==> src/rtl/fetch_seq.sv <==
// ============================================================================
// fetch_seq -- PC sequencer with branch/exception redirect and shared SPR port
// Rev 1.0
// ============================================================================
`default_nettype none

module fetch_seq #(
  parameter logic [31:0] RESET_PC = 32'h0000_0000,
  parameter logic [31:0] EXC_VEC  = 32'h0000_0700
) (
  input  logic        clk,
  input  logic        rst,
  input  logic        stall_i,
  input  logic        br_valid_i,
  input  logic        br_taken_i,
  input  logic [31:0] br_target_i,
  input  logic        ctr_we_req_i,
  input  logic [31:0] ctr_wd_i,
  input  logic        lr_we_req_i,
  input  logic [31:0] lr_wd_i,
  input  logic        exc_req_i,
  output logic [31:0] pc_o,
  output logic        fetch_en_o,
  output logic        flush_o,
  output logic        spr_we_o,
  output logic        spr_sel_o,
  output logic [31:0] spr_wd_o,
  output logic        busy_o
);

  typedef enum logic [1:0] {
    RUN   = 2'd0,
    FLUSH = 2'd1,
    HOLD  = 2'd2
  } state_t;

  state_t      state_q, state_d;
  logic [31:0] pc_q, pc_d;
  logic        lr_pend_q, lr_pend_d;
  logic [31:0] lr_data_q, lr_data_d;
  logic        flush_q, flush_d;
  logic        spr_we_q, spr_we_d;
  logic        spr_sel_q, spr_sel_d;
  logic [31:0] spr_wd_q, spr_wd_d;
  logic        busy_w;
  logic        accept_w;

  assign busy_w   = (state_q != RUN) | lr_pend_q;
  assign accept_w = br_valid_i & ~busy_w;

  assign pc_o       = pc_q;
  assign flush_o    = flush_q;
  assign spr_we_o   = spr_we_q;
  assign spr_sel_o  = spr_sel_q;
  assign spr_wd_o   = spr_wd_q;
  assign busy_o     = busy_w & ~rst;
  assign fetch_en_o = (state_q == RUN) & ~lr_pend_q & ~stall_i & ~rst;

  always_comb begin
    state_d   = state_q;
    pc_d      = pc_q;
    lr_pend_d = 1'b0;
    lr_data_d = lr_data_q;
    flush_d   = 1'b0;
    spr_we_d  = 1'b0;
    spr_sel_d = spr_sel_q;
    spr_wd_d  = spr_wd_q;

    if (exc_req_i) begin
      pc_d    = EXC_VEC;
      flush_d = 1'b1;
      state_d = FLUSH;
    end else if (accept_w) begin
      // Dual request: CTR goes out now, LR is parked for the following cycle.
      if (ctr_we_req_i && lr_we_req_i) begin
        spr_we_d  = 1'b1;
        spr_sel_d = 1'b0;
        spr_wd_d  = ctr_wd_i;
        lr_pend_d = 1'b1;
        lr_data_d = lr_wd_i;
      end else if (ctr_we_req_i) begin
        spr_we_d  = 1'b1;
        spr_sel_d = 1'b0;
        spr_wd_d  = ctr_wd_i;
      end else if (lr_we_req_i) begin
        spr_we_d  = 1'b1;
        spr_sel_d = 1'b1;
        spr_wd_d  = lr_wd_i;
      end

      if (br_taken_i) begin
        pc_d    = br_target_i & 32'hFFFF_FFFC;
        flush_d = 1'b1;
        state_d = FLUSH;
      end else begin
        if (!stall_i) begin
          pc_d = pc_q + 32'd4;
        end
        if (ctr_we_req_i && lr_we_req_i) begin
          state_d = HOLD;
        end
      end
    end else begin
      if (lr_pend_q) begin
        spr_we_d  = 1'b1;
        spr_sel_d = 1'b1;
        spr_wd_d  = lr_data_q;
      end
      // PC only moves when the current address was actually fetched.
      case (state_q)
        RUN: begin
          if (!stall_i && !lr_pend_q) begin
            pc_d = pc_q + 32'd4;
          end
        end
        FLUSH:   state_d = RUN;
        HOLD:    state_d = RUN;
        default: state_d = RUN;
      endcase
    end
  end

  always_ff @(posedge clk) begin
    if (rst) begin
      state_q   <= RUN;
      pc_q      <= RESET_PC;
      lr_pend_q <= 1'b0;
      lr_data_q <= 32'h0;
      flush_q   <= 1'b0;
      spr_we_q  <= 1'b0;
      spr_sel_q <= 1'b0;
      spr_wd_q  <= 32'h0;
    end else begin
      state_q   <= state_d;
      pc_q      <= pc_d;
      lr_pend_q <= lr_pend_d;
      lr_data_q <= lr_data_d;
      flush_q   <= flush_d;
      spr_we_q  <= spr_we_d;
      spr_sel_q <= spr_sel_d;
      spr_wd_q  <= spr_wd_d;
    end
  end

endmodule

`default_nettype wire

==> config.mk <==
export PLATFORM = ihp-sg13g2
export DESIGN_NAME = fetch_seq
export DESIGN_NICKNAME = d
export VERILOG_FILES = /design/src/rtl/fetch_seq.sv
export SDC_FILE = /design/constraint.sdc
export NUM_CORES = 1
export LEC_CHECK = 0
export ABC_CLOCK_PERIOD_IN_PS = 1200
export BUFFER_PORTS_ARGS = -buffer_cell sg13g2_buf_2
export CORE_MARGIN = 35
export CORE_UTILIZATION = 30
export CTS_BUF_LIST = sg13g2_buf_8 sg13g2_buf_16
export CTS_CLUSTER_DIAMETER = 150
export DETAILED_ROUTE_END_ITERATION = 16
export PLACE_DENSITY_LB_ADDON = 0.15
export SKIP_LAST_GASP = 1
export SLEW_MARGIN = 0
export SYNTH_ARGS = -nofsm -noshare
export SYNTH_HDL_FRONTEND = slang
export SYNTH_SLANG_ARGS = --single-unit
export TNS_END_PERCENT = 20
==> constraint.sdc <==
create_clock -name clk -period 1.2 [get_ports clk]
set_input_delay 0.12 -clock clk [delete_from_list [all_inputs] [get_ports clk]]
set_output_delay 0.12 -clock clk [all_outputs]
set_load 0.03 [all_outputs]
==> ihp-sg13g2_excerpts/config.mk <==
# Some lines of ihp-sg13g2/config.mk
# A value set with ?= is a default, which the design's own settings replace.
export DONT_USE_CELLS += \
sg13g2_lgcp_1 \
sg13g2_sighold \
sg13g2_slgcp_1 \
sg13g2_dfrbp_2
export IO_PLACER_V ?= Metal2
export IO_PLACER_H ?= Metal3
export CORE_MARGIN ?= 17.5
export PLACE_DENSITY ?= 0.65
export MIN_ROUTING_LAYER    ?= Metal2
export MAX_ROUTING_LAYER    ?= Metal5
==> ihp-sg13g2_excerpts/tech.lef <==
# Some lines of ihp-sg13g2/lef/sg13g2_tech.lef
LAYER Metal1
  TYPE ROUTING ;
  DIRECTION HORIZONTAL ;
  PITCH 0.42 ;
  WIDTH 0.16 ;
END Metal1
LAYER Metal2
  TYPE ROUTING ;
  DIRECTION VERTICAL ;
  PITCH 0.48 ;
  WIDTH 0.20 ;
END Metal2
LAYER Metal3
  TYPE ROUTING ;
  DIRECTION HORIZONTAL ;
  PITCH 0.42 ;
  WIDTH 0.20 ;
END Metal3
LAYER Metal4
  TYPE ROUTING ;
  DIRECTION VERTICAL ;
  PITCH 0.48 ;
  WIDTH 0.20 ;
END Metal4
LAYER Metal5
  TYPE ROUTING ;
  DIRECTION HORIZONTAL ;
  PITCH 0.42 ;
  WIDTH 0.20 ;
END Metal5
# Some lines of ihp-sg13g2/lef/sg13g2_stdcell.lef
SITE CoreSite
  CLASS CORE ;
  SIZE 0.48 BY 3.78 ;
END CoreSite
==> ihp-sg13g2_excerpts/setRC.tcl <==
# Some lines of ihp-sg13g2/setRC.tcl
# Resistance in kohm and capacitance in pF, per um of wire. Final timing uses extracted values instead.
set_layer_rc -layer Metal2 -resistance 2.53519E-03 -capacitance 1.69121E-04
set_layer_rc -layer Metal3 -resistance 1.54329E-03 -capacitance 1.82832E-04
set_layer_rc -layer Metal4 -resistance 6.31424E-04 -capacitance 1.66454E-04
set_layer_rc -layer Metal5 -resistance 6.84051E-04 -capacitance 8.57431E-05
set_wire_rc -signal -resistance 2.07259E-03 -capacitance 1.73072E-04
set_wire_rc -clock -resistance 2.48603E-03 -capacitance 1.44812E-04
==> ihp-sg13g2_excerpts/cells.lib <==
/* Parts of the Liberty data used for synthesis and timing (excerpt, values as in the source). It
   holds, for a selection of cell families, the type with the most total area after synthesis of run
   1. It also covers part of the worst setup path after synthesis of run 1. Some of that path's arcs
   have their delay table, with only the index points near the path's slews and loads. Of an arc's
   conditions, only those that set its delay on the path are kept. Further tables are examples, with
   their first few index points only. Everything else is left out. */
/* ihp-sg13g2/lib/sg13g2_stdcell_typ_1p20V_25C.lib */
library (sg13g2_stdcell_typ_1p20V_25C) {
  delay_model : table_lookup;
  capacitive_load_unit (1,pf);
  leakage_power_unit : "1pW";
  time_unit : "1ns";
  voltage_unit : "1V";
  nom_temperature : 25;
  nom_voltage : 1.2;
  operating_conditions (sg13g2_stdcell_typ_1p20V_25C) {
    process : 1;
    temperature : 25;
    voltage : 1.2;
  }
  lu_table_template (TIMING_DELAY_7x7ds1) {
    variable_1 : input_net_transition;
    variable_2 : total_output_net_capacitance;
  }
  power_lut_template (passive_POWER_7x1ds1) {
    variable_1 : input_transition_time;
  }
  cell (sg13g2_a21oi_1) {
    area : 9.072;
    cell_leakage_power : 114.477;
    pin (Y) {
      direction : "output";
      function : "!((A1*A2)+B1)";
      timing () {
        related_pin : "A2";
        timing_sense : negative_unate;
        timing_type : combinational;
        cell_fall (TIMING_DELAY_7x7ds1) {
          index_1 ("0.0186, 0.0966");
          index_2 ("0.001, 0.0234, 0.039");
          values ( \
            "0.0437264, 0.138243, 0.202253", \
            "0.0725252, 0.175583, 0.240124" \
          );
        }
      }
    }
    pin (A1) {
      direction : "input";
      capacitance : 0.00301392;
    }
    pin (A2) {
      direction : "input";
      capacitance : 0.00304949;
    }
    pin (B1) {
      direction : "input";
      capacitance : 0.00287829;
    }
  }
  cell (sg13g2_and4_1) {
    area : 14.5152;
    pin (X) {
      direction : "output";
      function : "(A*B*C*D)";
      timing () {
        related_pin : "D";
        timing_sense : positive_unate;
        timing_type : combinational;
        cell_rise (TIMING_DELAY_7x7ds1) {
          index_1 ("0.0186, 0.0966");
          index_2 ("0.001, 0.0234");
          values ( \
            "0.139669, 0.222515", \
            "0.167619, 0.250848" \
          );
        }
      }
    }
    pin (A) {
      direction : "input";
      capacitance : 0.00236977;
    }
    pin (B) {
      direction : "input";
      capacitance : 0.00249579;
    }
    pin (C) {
      direction : "input";
      capacitance : 0.00249119;
    }
    pin (D) {
      direction : "input";
      capacitance : 0.00249915;
    }
  }
  cell (sg13g2_buf_16) {
    area : 45.36;
    pin (X) {
      direction : "output";
      function : "A";
      timing () {
        related_pin : "A";
        timing_sense : positive_unate;
        timing_type : combinational;
        cell_fall (TIMING_DELAY_7x7ds1) {
          index_1 ("0.0186, 0.0966");
          index_2 ("0.001, 0.3744, 0.624");
          values ( \
            "0.0631229, 0.12956, 0.165312", \
            "0.100157, 0.167888, 0.203552" \
          );
        }
      }
    }
    pin (A) {
      direction : "input";
      capacitance : 0.0170499;
    }
  }
  cell (sg13g2_dfrbpq_1) {
    area : 48.9888;
    cell_leakage_power : 510.516;
    pin (Q) {
      direction : "output";
      function : "IQ";
      timing () {
        related_pin : "CLK";
        timing_sense : non_unate;
        timing_type : rising_edge;
        cell_rise (TIMING_DELAY_7x7ds1) {
          index_1 ("0.0186, 0.0966, 0.174");
          index_2 ("0.0234, 0.039, 0.0648");
          values ( \
            "0.221556, 0.264872, 0.336742", \
            "0.259702, 0.303134, 0.374646", \
            "0.28525, 0.328671, 0.400172" \
          );
        }
      }
    }
    pin (CLK) {
      direction : "input";
      capacitance : 0.00276968;
      internal_power () {
        rise_power (passive_POWER_7x1ds1) {
          index_1 ("0.0186, 0.0966, 0.174");
          values ( \
            "0.0110468, 0.0106605, 0.0106869" \
          );
        }
      }
    }
    pin (D) {
      direction : "input";
      capacitance : 0.00141962;
    }
    pin (RESET_B) {
      direction : "input";
      capacitance : 0.00508666;
    }
    ff (IQ,IQN) {
      clear : "RESET_B'";
      clocked_on : "CLK";
      next_state : "D";
    }
  }
  cell (sg13g2_mux2_1) {
    area : 18.144;
    cell_leakage_power : 246.339;
    pin (X) {
      direction : "output";
      function : "(!S*A0)+(S*A1)";
    }
    pin (A0) {
      direction : "input";
      capacitance : 0.00278055;
    }
    pin (A1) {
      direction : "input";
      capacitance : 0.00288461;
    }
    pin (S) {
      direction : "input";
      capacitance : 0.00505031;
    }
  }
  cell (sg13g2_nand2_1) {
    area : 7.2576;
    cell_leakage_power : 81.2456;
    pin (Y) {
      direction : "output";
      function : "!(A*B)";
    }
    pin (A) {
      direction : "input";
      capacitance : 0.00288593;
    }
    pin (B) {
      direction : "input";
      capacitance : 0.00297812;
    }
  }
  cell (sg13g2_nor4_2) {
    area : 21.7728;
    pin (Y) {
      direction : "output";
      function : "!(A+B+C+D)";
      timing () {
        related_pin : "B";
        timing_sense : negative_unate;
        timing_type : combinational;
        cell_rise (TIMING_DELAY_7x7ds1) {
          index_1 ("0.0186, 0.0966, 0.174");
          index_2 ("0.001, 0.0468");
          values ( \
            "0.106402, 0.381209", \
            "0.131772, 0.407908", \
            "0.148284, 0.429142" \
          );
        }
      }
    }
    pin (A) {
      direction : "input";
      capacitance : 0.00575888;
    }
    pin (B) {
      direction : "input";
      capacitance : 0.00571716;
    }
    pin (C) {
      direction : "input";
      capacitance : 0.00567206;
    }
    pin (D) {
      direction : "input";
      capacitance : 0.00553397;
    }
  }
  cell (sg13g2_xnor2_1) {
    area : 14.5152;
    cell_leakage_power : 194.767;
    pin (Y) {
      direction : "output";
      function : "!(A^B)";
      timing () {
        related_pin : "B";
        timing_sense : positive_unate;
        timing_type : combinational;
        when : "A";
        cell_rise (TIMING_DELAY_7x7ds1) {
          index_1 ("0.0186, 0.0966, 0.174");
          index_2 ("0.001, 0.0234");
          values ( \
            "0.0680719, 0.134896", \
            "0.100331, 0.168662", \
            "0.121679, 0.190904" \
          );
        }
      }
    }
    pin (A) {
      direction : "input";
      capacitance : 0.00562179;
    }
    pin (B) {
      direction : "input";
      capacitance : 0.00508831;
    }
  }
}
**The excerpt's cells in the synthesized netlist of run 1**

Cells by type:

| library cell | number | area (µm²) |
|---|---|---|
| dfrbpq_1 | 102 | 4,996.9 |
| mux2_1 | 64 | 1,161.2 |
| nand2_1 | 138 | 1,001.5 |
| a21oi_1 | 88 | 798.3 |
| xnor2_1 | 27 | 391.9 |
| nor4_2 | 7 | 152.4 |
| and4_1 | 4 | 58.1 |
| buf_16 | 1 | 45.4 |
| types not in the excerpt (22) | 164 | 1,585.8 |
| total | 595 | 10,191.5 |

**Cell delays on the worst setup path before layout of run 1**

OpenSTA, ideal clock, no wires.

- Kind: reg-to-reg
- Clock arrival at the launching flip-flop: 0.0000 ns

Arcs:

| library cell | pins | transitions | input transition (ns) | output load (pF) | cell delay (ns) |
|---|---|---|---|---|---|
| dfrbpq_1 | CLK->Q | rise->rise | 0.0000 | 0.0339 | 0.2415 |
| buf_4 | A->X | rise->rise | 0.1450 | 0.0263 | 0.1524 |
| and4_1 | D->X | rise->rise | 0.0482 | 0.0031 | 0.1581 |
| nand4_1 | D->Y | rise->fall | 0.0427 | 0.0036 | 0.1113 |
| buf_4 | A->X | fall->fall | 0.1072 | 0.0258 | 0.1208 |
| buf_16 | A->X | fall->fall | 0.0372 | 0.0519 | 0.0810 |
| nor4_2 | B->Y | fall->rise | 0.0262 | 0.0051 | 0.1336 |
| xnor2_1 | B->Y | rise->rise | 0.1096 | 0.0031 | 0.1103 |
| a21oi_1 | A2->Y | rise->fall | 0.0722 | 0.0014 | 0.0654 |

- Arrival: 1.1744 ns
- Data required time: 1.0767 ns
- Path slack: -0.0978 ns

==> results.py, run 1 <==
metrics = {
    "sta": {
        "finalMaxSlewViolations": 0,
        "slew_headroom_pct": 90.4,
        "hold_violations": 0,
        "layout_min_cycle_time_ns": 1.25,
        "clock-skew-final_ns": 0.00485,
        "rsz0062_at_grt": "yes",
        "drv_fanout": 1,
        "fmax_mhz": 802,
        "finalCritPeriodShare_pct": 104,
        "worstMarginPinSlew_ns": 0.240,
        "fin_tns_setup_ns": -0.209,
        "setup_ws_ns": -0.0462,
        "setup_viol": 9,
    },
    "drt": {
        "wire_per_inst_um": 27.0,
        "vias": 4978,
        "drc": 0,
        "postRouteAntennaNets": 0,
        "detail_route.wirelength_um": 27100,
        "drt_iter0_drc": 188,
        "routed_via_density": 4.97,
        "drt_first_pass_iters": 4,
    },
    "clocking": {
        "ctsRootBufferMaster": "buf_8",
        "clock_latency_ns": 0.30,
        "clock_path_buffers": 2,
        "cts_tree": "built",
        "clk_pin_slew_ns": 0.03,
        "cts-htree-levels": 4,
        "cts_made_buffers": 17,
        "numClockSinks": 102,
    },
    "pwr": {
        "p_leak_nw": 1250,
        "ir_drop_mv": 11.0,
        "powerDensity_nw_per_um2": 594,
    },
    "final_layout": {
        "finish.net_count": 1093,
        "syn_to_final_growth_pct": 43.3,
        "antenna_cells": 0,
        "final_common_cell": "buf_2",
        "fin_cells": 1002,
        "layout_common_cells": "buf_2 (192), nand2_1 (137), tiehi (102)",
        "drive_gt1_share_pct": 25.7,
        "final_area_sq_um": 14600,
    },
    "floorplan": {
        "dieArea_sq_um": 64700,
        "die_h_um": 254,
        "io_pins": 173,
        "nWellTaps": 0,
        "coreArea_sq_um": 33400,
        "die_w_um": 254,
        "initial_core_util_pct": 30.6,
        "num_rows": 48,
    },
    "global_route": {
        "grt-ovfl-total": 0,
        "grt_pass1_vias": 5566,
        "antenna_found_initial": 0,
        "grt_max_degree": 17,
        "grt_pass1_wl_um": 40200,
        "grt_usage_pct": 5.55,
    },
    "placed_design": {
        "gp_congestion": 0.554,
        "dp_cells": 927,
        "placedInstanceArea_sq_um": 13000,
        "dp.final_hpwl_um": 22700,
        "io_buffers": 170,
        "place_ws_ns": -0.109,
    },
    "hold_path": {
        "hold_class": "in2reg",
    },
    "setup_path": {
        "path_cells": "nor4_2 -> buf_1 -> nand4_1 -> buf_4 -> buf_2 -> nor4_2 -> xnor2_1 -> a21oi_1",
        "cpMaxStageDelayCell": "dfrbpq_2",
        "worst-setup-path-type": "reg2reg",
        "end_kind": "flip-flop",
        "startpoint_type": "flip-flop",
        "worst_path_largest_cell_delay_ns": 0.19,
        "r2r_setup_slack_ns": -0.05,
        "crit_required_ns": 1.38,
        "critPathMostFrequentCell": "nor4_2",
        "cp.arrival_ns": 1.43,
        "path_max_fanout": 6,
    },
    "synthesis": {
        "synthesis.area_sq_um": 10200,
        "synth_area_per_cell_sq_um": 17.1,
        "synth-compound-area-share_pct": 10.5,
        "synth_warnings": 1,
        "ys.flop_type": "dfrbpq_1",
        "synth-xor-area-share_pct": 4.27,
        "postSynthCellCount": 595,
        "synth_seq_cells": 102,
        "synth_cell_types": 30,
        "ys_seq_area_share_pct": 49.0,
        "synth_mux_area_share_pct": 11.4,
        "synth_comb_area_leader": "simple AND/OR/NAND/NOR gates",
        "yosys.area_share.simple_pct": 18.8,
    },
    "flow_run": {
        "cap_violations": 0,
    },
    "status": {
        "status": "complete, but fails checks",
        "violations": "max-fanout violations, negative setup slack",
    },
}
[Yosys cell counts, types with 3 or more instances]
| library cell | count | area share (%) |
|---|---|---|
| nor4_1 | 4 | 0.43 |
| xor2_1 | 3 | 0.43 |
| xnor2_1 | 27 | 3.8 |
| nor2_1 | 27 | 1.9 |
| buf_8 | 4 | 0.93 |
| nand4_1 | 8 | 0.85 |
| nor3_2 | 5 | 0.80 |
| a21oi_1 | 88 | 7.8 |
| nor4_2 | 7 | 1.5 |
| and4_1 | 4 | 0.57 |
| buf_1 | 26 | 1.9 |
| or2_1 | 4 | 0.36 |
| nor3_1 | 8 | 0.71 |
| o21ai_1 | 22 | 2.0 |
| nand2_1 | 138 | 9.8 |
| nand3_1 | 8 | 0.71 |
| buf_4 | 8 | 1.1 |
| mux2_1 | 64 | 11 |
| buf_2 | 11 | 0.98 |
| a221oi_1 | 4 | 0.57 |
| inv_1 | 11 | 0.59 |
| dfrbpq_1 | 102 | 49 |
| and3_1 | 5 | 0.62 |
[metrics by stage]
stage / hold slack, ns / total power [W] / utilization [%]
3_3_place_gp: 0.267 / 0.00554 / 38.9
2_1_floorplan: 0.181 / 0.00521 / -
4_1_cts: 0.000278 / 0.00878 / 43.6
6_report: 0.0253 / 0.00868 / 43.8
3_5_place_dp: 0.267 / 0.00554 / 38.9
5_1_grt: 0.00914 / 0.00899 / 43.8
[final timing paths]
kind	cells past startpoint	start	endpoint
worst max-delay path	8	state_q[0]$_SDFFE_PP0P_	pc_o[25]$_SDFFE_PP0P_
worst min-delay path	3	br_target_i[15]	pc_o[15]$_SDFFE_PP0P_
worst max register to register	8	state_q[0]$_SDFFE_PP0P_	pc_o[25]$_SDFFE_PP0P_
worst min register to register	1	pc_o[1]$_SDFFE_PP0P_	pc_o[1]$_SDFFE_PP0P_
[power breakdown]
part / total (W) / switching [W] / internal [W]
Clock: 0.00310 / 0.00106 / 0.00203
Combinational: 0.000842 / 0.000417 / 0.000425
Sequential: 0.00474 / 0.0000263 / 0.00471
Total: 0.00868 / 0.00151 / 0.00717
[registers in the layout (all words and copies together), names as in the netlist]
name,flops
lr_data_q,32
lr_pend_q,1
spr_we_o,1
pc_o,32
flush_o,1
spr_sel_o,1
spr_wd_o,32
state_q,2
[metal layers]
metal	vias to the layer above	routed length [um]	track usage (%)
Metal1	2804	-	-
Metal2	2144	14300	13.1
Metal3	30	12600	9.38
Metal4	0	204	0.0655
Metal5	-	0	0
[critical path, delay by kind of cell, from the launching register on]
| family | cells | cell delay [ns] |
|---|---|---|
| AND/OR/NAND/NOR | 3 | 0.40 |
| buffers and inverters | 3 | 0.35 |
| flip-flops | 1 | 0.19 |
| XOR/XNOR | 1 | 0.12 |
| AO/OA/AOI/OAI | 1 | 0.07 |
[final cells by class]
class	count	area (sq um)
sequential	102	5010
fill	2073	18800
timing repair buffer	324	3320
clock buffer	17	749
inverter	11	59.9
clock inverter	15	81.6
tie	102	740
multi-input combinational	431	4630
[logic make-up (layout without fill, tap and decap cells)]
group | Yosys count | in the layout
compound gates | 115 | 115
xor+xnor | 30 | 30
buf+inv | 61 | 367
flops | 102 | 102
mux | 64 | 64
other cells | 1 | 102
simple gates | 222 | 222
[repair_timing]
action                                  in CTS  in global routing
endpoints found under the setup margin      28                 69
pin swaps                                   11                 11
gates resized for setup                     10                  7
setup buffers                                1                  1
endpoints found under the hold margin       43                  1
hold buffers                                42                  1
Note: power is estimated with default switching activity, not from simulation.
==> inputs of run 2 (changes only) <==
Settings changed: BUFFER_PORTS_ARGS -buffer_cell sg13g2_buf_2 to -buffer_cell sg13g2_buf_1, CORE_MARGIN 35 to 20.
==> run 2 against run 1 <==
Effect of this change:
- the run still ends with max-fanout violations, negative setup slack unresolved
- clock skew shrank 0.00091 ns
- largest cell class unchanged
- critical endpoint is now pc_o[24]$_SDFFE_PP0P_
- routed wire length shrank 8.1%
- core utilization grew 0.098 points
- critical path depth shrank 2
- register-to-register slack gained 0.03 ns
- cell area grew 0.22%
==> results.py, run 2 (same netlist as run 1, synthesis figures left out) <==
metrics = {
    "final_layout": {
        "finish.net_count": 1108,
        "fin_cells": 1017,
        "layout_common_cells": "buf_1 (239), nand2_1 (133), tiehi (102)",
        "final_common_cell": "buf_1",
        "fillers": 2079,
        "drive_gt1_share_pct": 10.6,
        "antenna_cells": 0,
        "syn_to_final_growth_pct": 43.6,
    },
    "floorplan": {
        "coreArea_sq_um": 33400,
        "num_rows": 48,
        "nWellTaps": 0,
        "io_pins": 173,
        "dieArea_sq_um": 50300,
        "initial_core_util_pct": 30.6,
        "die_w_um": 224,
        "die_h_um": 224,
    },
    "global_route": {
        "antenna_found_initial": 0,
        "grt_max_degree": 17,
        "grt_pass1_vias": 5557,
        "grt-ovfl-total": 0,
        "grt_pass1_wl_um": 38200,
        "grt_usage_pct": 6.73,
    },
    "hold_path": {
        "hold_class": "in2reg",
    },
    "clocking": {
        "cts_tree": "built",
        "cts_made_buffers": 17,
        "cts-htree-levels": 4,
        "clock_path_buffers": 2,
        "clk_pin_slew_ns": 0.03,
        "clock_latency_ns": 0.31,
        "numClockSinks": 102,
        "ctsRootBufferMaster": "buf_8",
    },
    "sta": {
        "slew_headroom_pct": 90.5,
        "setup_viol": 1,
        "worstMarginPinSlew_ns": 0.238,
        "finalMaxSlewViolations": 0,
        "drv_fanout": 1,
        "fmax_mhz": 820,
        "finalCritPeriodShare_pct": 102,
        "fin_tns_setup_ns": -0.0189,
        "hold_violations": 0,
        "clock-skew-final_ns": 0.00393,
        "layout_min_cycle_time_ns": 1.22,
        "rsz0062_at_grt": "yes",
        "timing.hold.ws_ns": 0.0233,
        "setup_ws_ns": -0.0189,
    },
    "status": {
        "status": "complete, but fails checks",
        "violations": "max-fanout violations, negative setup slack",
    },
    "setup_path": {
        "end_kind": "flip-flop",
        "startpoint_type": "flip-flop",
        "crit_required_ns": 1.38,
        "worst-setup-path-type": "reg2reg",
        "cp.arrival_ns": 1.40,
        "path_max_fanout": 6,
    },
    "drt": {
        "drt_first_pass_iters": 4,
        "drt_iter0_drc": 118,
        "vias": 5080,
        "detail_route.wirelength_um": 24900,
        "routed_via_density": 5.00,
        "drc": 0,
        "postRouteAntennaNets": 0,
        "wire_per_inst_um": 24.5,
    },
    "placed_design": {
        "dp.final_hpwl_um": 20100,
        "gp_congestion": 0.593,
        "io_buffers": 170,
        "dp_cells": 930,
    },
    "pwr": {
        "powerDensity_nw_per_um2": 594,
        "p_leak_nw": 1240,
        "ir_drop_mv": 18.2,
    },
    "flow_run": {
        "cap_violations": 0,
    },
}
## run 2: cell count changes in the layout (fill, tap and decap cells not counted), sizes merged
cell         change
dlygate4sd3      +4
buf             +11
## run 2: worst paths after layout
path | from | endpoint | slack, ns | cells past startpoint
max | state_q[1]$_SDFFE_PP0P_ | pc_o[24]$_SDFFE_PP0P_ | -0.02 | 6
min | br_target_i[2] | pc_o[2]$_SDFFE_PP0P_ | 0.02 | 3
max reg2reg | state_q[1]$_SDFFE_PP0P_ | pc_o[24]$_SDFFE_PP0P_ | -0.02 | 6
min reg2reg | pc_o[0]$_SDFFE_PP0P_ | pc_o[0]$_SDFFE_PP0P_ | 0.27 | 1
## run 2: area by class of cell
cell class | instances | area [sq um] | share of cell area (%)
inverter | 11 | 59.9 | 0.409
tie | 102 | 740 | 5.06
clock buffer | 17 | 749 | 5.12
sequential | 102 | 5010 | 34.3
clock inverter | 15 | 81.6 | 0.558
timing repair buffer | 339 | 3310 | 22.6
multi-input combinational | 431 | 4680 | 32.0
## run 2: critical path, cell delays in order (launching register included)
cell and delay (ns):
dfrbpq_2 0.20, or4_2 0.28, or4_1 0.22, buf_4 0.10
nor4_2 0.11, xnor2_1 0.12, a21oi_1 0.07
## run 2: repair_timing
item,in CTS,in global routing
pin swaps,8,24
setup buffers,3,6
endpoints found under the hold margin,47,0
resized for setup,18,19
hold buffers,47,0
setup endpoints to repair,64,80
## run 2: where the power goes
part	total [W]	internal [W]	switching (W)
clock network	0.00312	0.00204	0.00109
logic	0.000833	0.000413	0.000420
registers	0.00474	0.00471	0.0000281
## run 2: per-layer routing
layer / GRT usage (%) / wire length (um)
Metal2: 16.4 / 13300
Metal3: 11.1 / 11500
Metal4: 0 / 92
Metal5: 0 / 0
## run 2: stage by stage
stage | instance area [sq um] | total power, W | worst slack, ns | util (%)
6_report | 14600 | 0.00869 | -0.0189 | 43.9
5_1_grt | 14600 | 0.00901 | -0.0874 | 43.9
4_1_cts | 14500 | 0.00879 | -0.0349 | 43.4
2_1_floorplan | 11000 | 0.00521 | -0.0228 | -
3_5_place_dp | 12800 | 0.00550 | -0.0820 | 38.3
3_3_place_gp | 12800 | 0.00550 | -0.0675 | 38.3
==> inputs of run 3 (changes only) <==
--- a/config.mk
+++ b/config.mk
@@ -14,2 +14,3 @@
 export DETAILED_ROUTE_END_ITERATION = 16
+export GPL_ROUTABILITY_DRIVEN = 0
 export PLACE_DENSITY_LB_ADDON = 0.15
==> constraint.sdc (replaced) <==
create_clock -name clk -period 1.2 [get_ports clk]
set_input_delay 0.06 -clock clk [delete_from_list [all_inputs] [get_ports clk]]
set_output_delay 0.06 -clock clk [all_outputs]
set_load 0.03 [all_outputs]
==> run 3 against run 2 <==
Effect of this change:
- sequential power about the same
- combinational power up 3.5%
- total power increased by 0.44%
- the flow still finishes with violations (max-fanout violations, negative setup slack)
- register-to-register slack about the same
==> results.py, run 3 (same netlist as run 1, synthesis figures left out) <==
metrics = {
    "final_layout": {
        "syn_to_final_growth_pct": 44.7,
        "layout_common_cells": "buf_1 (225), nand2_1 (136), tiehi (102)",
        "antenna_cells": 0,
        "final_common_cell": "buf_1",
        "finish.net_count": 1110,
        "fin_cells": 1019,
        "drive_gt1_share_pct": 9.91,
        "utilization_pct": 44.2,
    },
    "global_route": {
        "antenna_found_initial": 0,
        "grt-ovfl-total": 0,
        "grt_max_degree": 17,
        "grtUsagemetal4_pct": 0,
        "grt_pass1_wl_um": 39700,
        "grt_usage_pct": 6.92,
        "grt_use_metal2_pct": 16.5,
        "metal3_usage_pct": 11.6,
        "grt_pass1_vias": 5701,
        "busiest_layer": "Metal2",
    },
    "sta": {
        "clock-skew-final_ns": 0.00454,
        "setup_ws_ns": -0.0120,
        "layout_min_cycle_time_ns": 1.21,
        "finalCritPeriodShare_pct": 101,
        "rsz0062_at_grt": "yes",
        "slew_headroom_pct": 89.5,
        "fmax_mhz": 825,
        "drv_fanout": 1,
        "worstMarginPinSlew_ns": 0.264,
        "hold_violations": 0,
        "setup_viol": 3,
        "finalMaxSlewViolations": 0,
    },
    "placed_design": {
        "dp_cells": 918,
        "dp.final_hpwl_um": 20200,
        "io_buffers": 170,
    },
    "drt": {
        "detail_route.wirelength_um": 25500,
        "postRouteAntennaNets": 0,
        "routed_via_density": 4.97,
        "drt_first_pass_iters": 4,
        "drc": 0,
        "drt_iter0_drc": 184,
        "vias": 5068,
        "wire_per_inst_um": 25.0,
    },
    "floorplan": {
        "nWellTaps": 0,
        "dieArea_sq_um": 50300,
        "coreArea_sq_um": 33400,
        "initial_core_util_pct": 30.6,
        "die_h_um": 224,
        "num_rows": 48,
        "io_pins": 173,
        "die_w_um": 224,
    },
    "setup_path": {
        "reg2reg_depth": 7,
        "worst-setup-path-type": "reg2reg",
        "r2r-end": "pc_o[28]$_SDFFE_PP0P_",
        "cp.arrival_ns": 1.39,
        "startpoint_type": "flip-flop",
        "r2r_setup_slack_ns": -0.01,
        "end_kind": "flip-flop",
        "cp-endpoint": "pc_o[28]$_SDFFE_PP0P_",
        "path_cells": "and4_1 -> nand4_1 -> buf_4 -> buf_1 -> nor4_2 -> xnor2_1 -> a21oi_1",
        "path_max_fanout": 8,
        "crit_required_ns": 1.38,
        "startpoint": "pc_o[4]$_SDFFE_PP0P_",
        "worst_path_largest_cell_delay_ns": 0.19,
        "cpMaxStageDelayCell": "dfrbpq_2",
        "r2r-start": "pc_o[4]$_SDFFE_PP0P_",
    },
    "pwr": {
        "ir_drop_mv": 6.27,
        "p_switching_w": 0.00155,
        "clock_power_share_pct": 35.8,
        "powerDensity_nw_per_um2": 592,
        "internal_power_w": 0.00718,
        "seqPwrFrac_pct": 54.3,
        "p_leak_nw": 1240,
        "switching_share_pct": 17.7,
        "p_comb_share_pct": 9.9,
    },
    "hold_path": {
        "hold_class": "in2reg",
        "whs_path_depth": 3,
    },
    "clocking": {
        "clk_pin_slew_ns": 0.03,
        "cts_made_buffers": 17,
        "cts_tree": "built",
        "clock_latency_ns": 0.30,
        "cts-htree-levels": 4,
        "ctsRootBufferMaster": "buf_8",
        "clock_path_buffers": 2,
        "numClockSinks": 102,
    },
    "status": {
        "status": "complete, but fails checks",
        "violations": "max-fanout violations, negative setup slack",
    },
    "flow_run": {
        "cap_violations": 0,
    },
}
run 3: cell types whose count changed in the layout (fill, tap and decap cells not counted), moves of 3 or more:
cell / before / now
dlygate4sd3_1: 47 / 63
buf_1: 239 / 225
buf_4: 23 / 20
nand2_1: 133 / 136
nand2_2: 5 / 2
run 3: how the worst min path moves through the flow:
stage,startpoint,end,slack (ns)
2_1_floorplan,br_taken_i,state_q[1]$_SDFFE_PP0P_,0.12
3_3_place_gp,br_taken_i,state_q[1]$_SDFFE_PP0P_,0.23
3_5_place_dp,br_taken_i,state_q[1]$_SDFFE_PP0P_,0.23
4_1_cts,rst,lr_data_q[29]$_SDFFE_PP0P_,0.02
5_1_grt,rst,lr_data_q[29]$_SDFFE_PP0P_,0.04
6_report,rst,lr_data_q[29]$_SDFFE_PP0P_,0.04
run 3: cell type report:
type	instances	area [sq um]
timing repair buffer	341	3470
clock buffer	17	749
tie	102	740
sequential	102	5010
fill	2093	18600
inverter	11	59.9
multi-input combinational	431	4640
clock inverter	15	81.6
run 3: power by group through the flow:
stage               Combinational (W)  Clock [W]  Sequential, W
floorplan                    0.000369          0        0.00484
global placement             0.000724          0        0.00478
detailed placement           0.000722          0        0.00478
CTS                          0.000855    0.00322        0.00474
global route                 0.000953    0.00336        0.00474
finish                       0.000862    0.00313        0.00474
run 3: per-stage QoR:
stage	setup TNS (ns)	hold WS, ns	total power [W]	cell area [sq um]	setup slack, ns
detailed placement	-3.18	0.232	0.00551	12700	-0.153
global route	-2.25	0.0366	0.00905	14800	-0.129
CTS	-0.434	0.0190	0.00881	14600	-0.0540
floorplan	-0.0491	0.121	0.00521	11000	-0.0228
global placement	-0.625	0.233	0.00551	12700	-0.0892
finish	-0.0283	0.0366	0.00873	14800	-0.0120
run 3: routing by layer:
metal | part of all wire [%] | wire length (um)
Metal2 | 53 | 13500
Metal3 | 47 | 11900
Metal4 | 0.35 | 89
Metal5 | 0 | 0
run 3: timing repair:
action	in CTS	in global routing
gates resized for setup	9	16
setup endpoints to repair	41	59
endpoints found under the hold margin	63	0
pin swaps	7	13
setup buffers	3	3
hold buffers	63	0
run 3: worst max-delay path, delay by kind of cell, from the launching register on:
| family | cells | cell delay (ns) |
|---|---|---|
| and+or+nand+nor | 3 | 0.47 |
| buffers and inverters | 2 | 0.22 |
| DFF | 1 | 0.19 |
| xor gates and xnor gates | 1 | 0.12 |
| AOI/OAI and AO/OA | 1 | 0.08 |
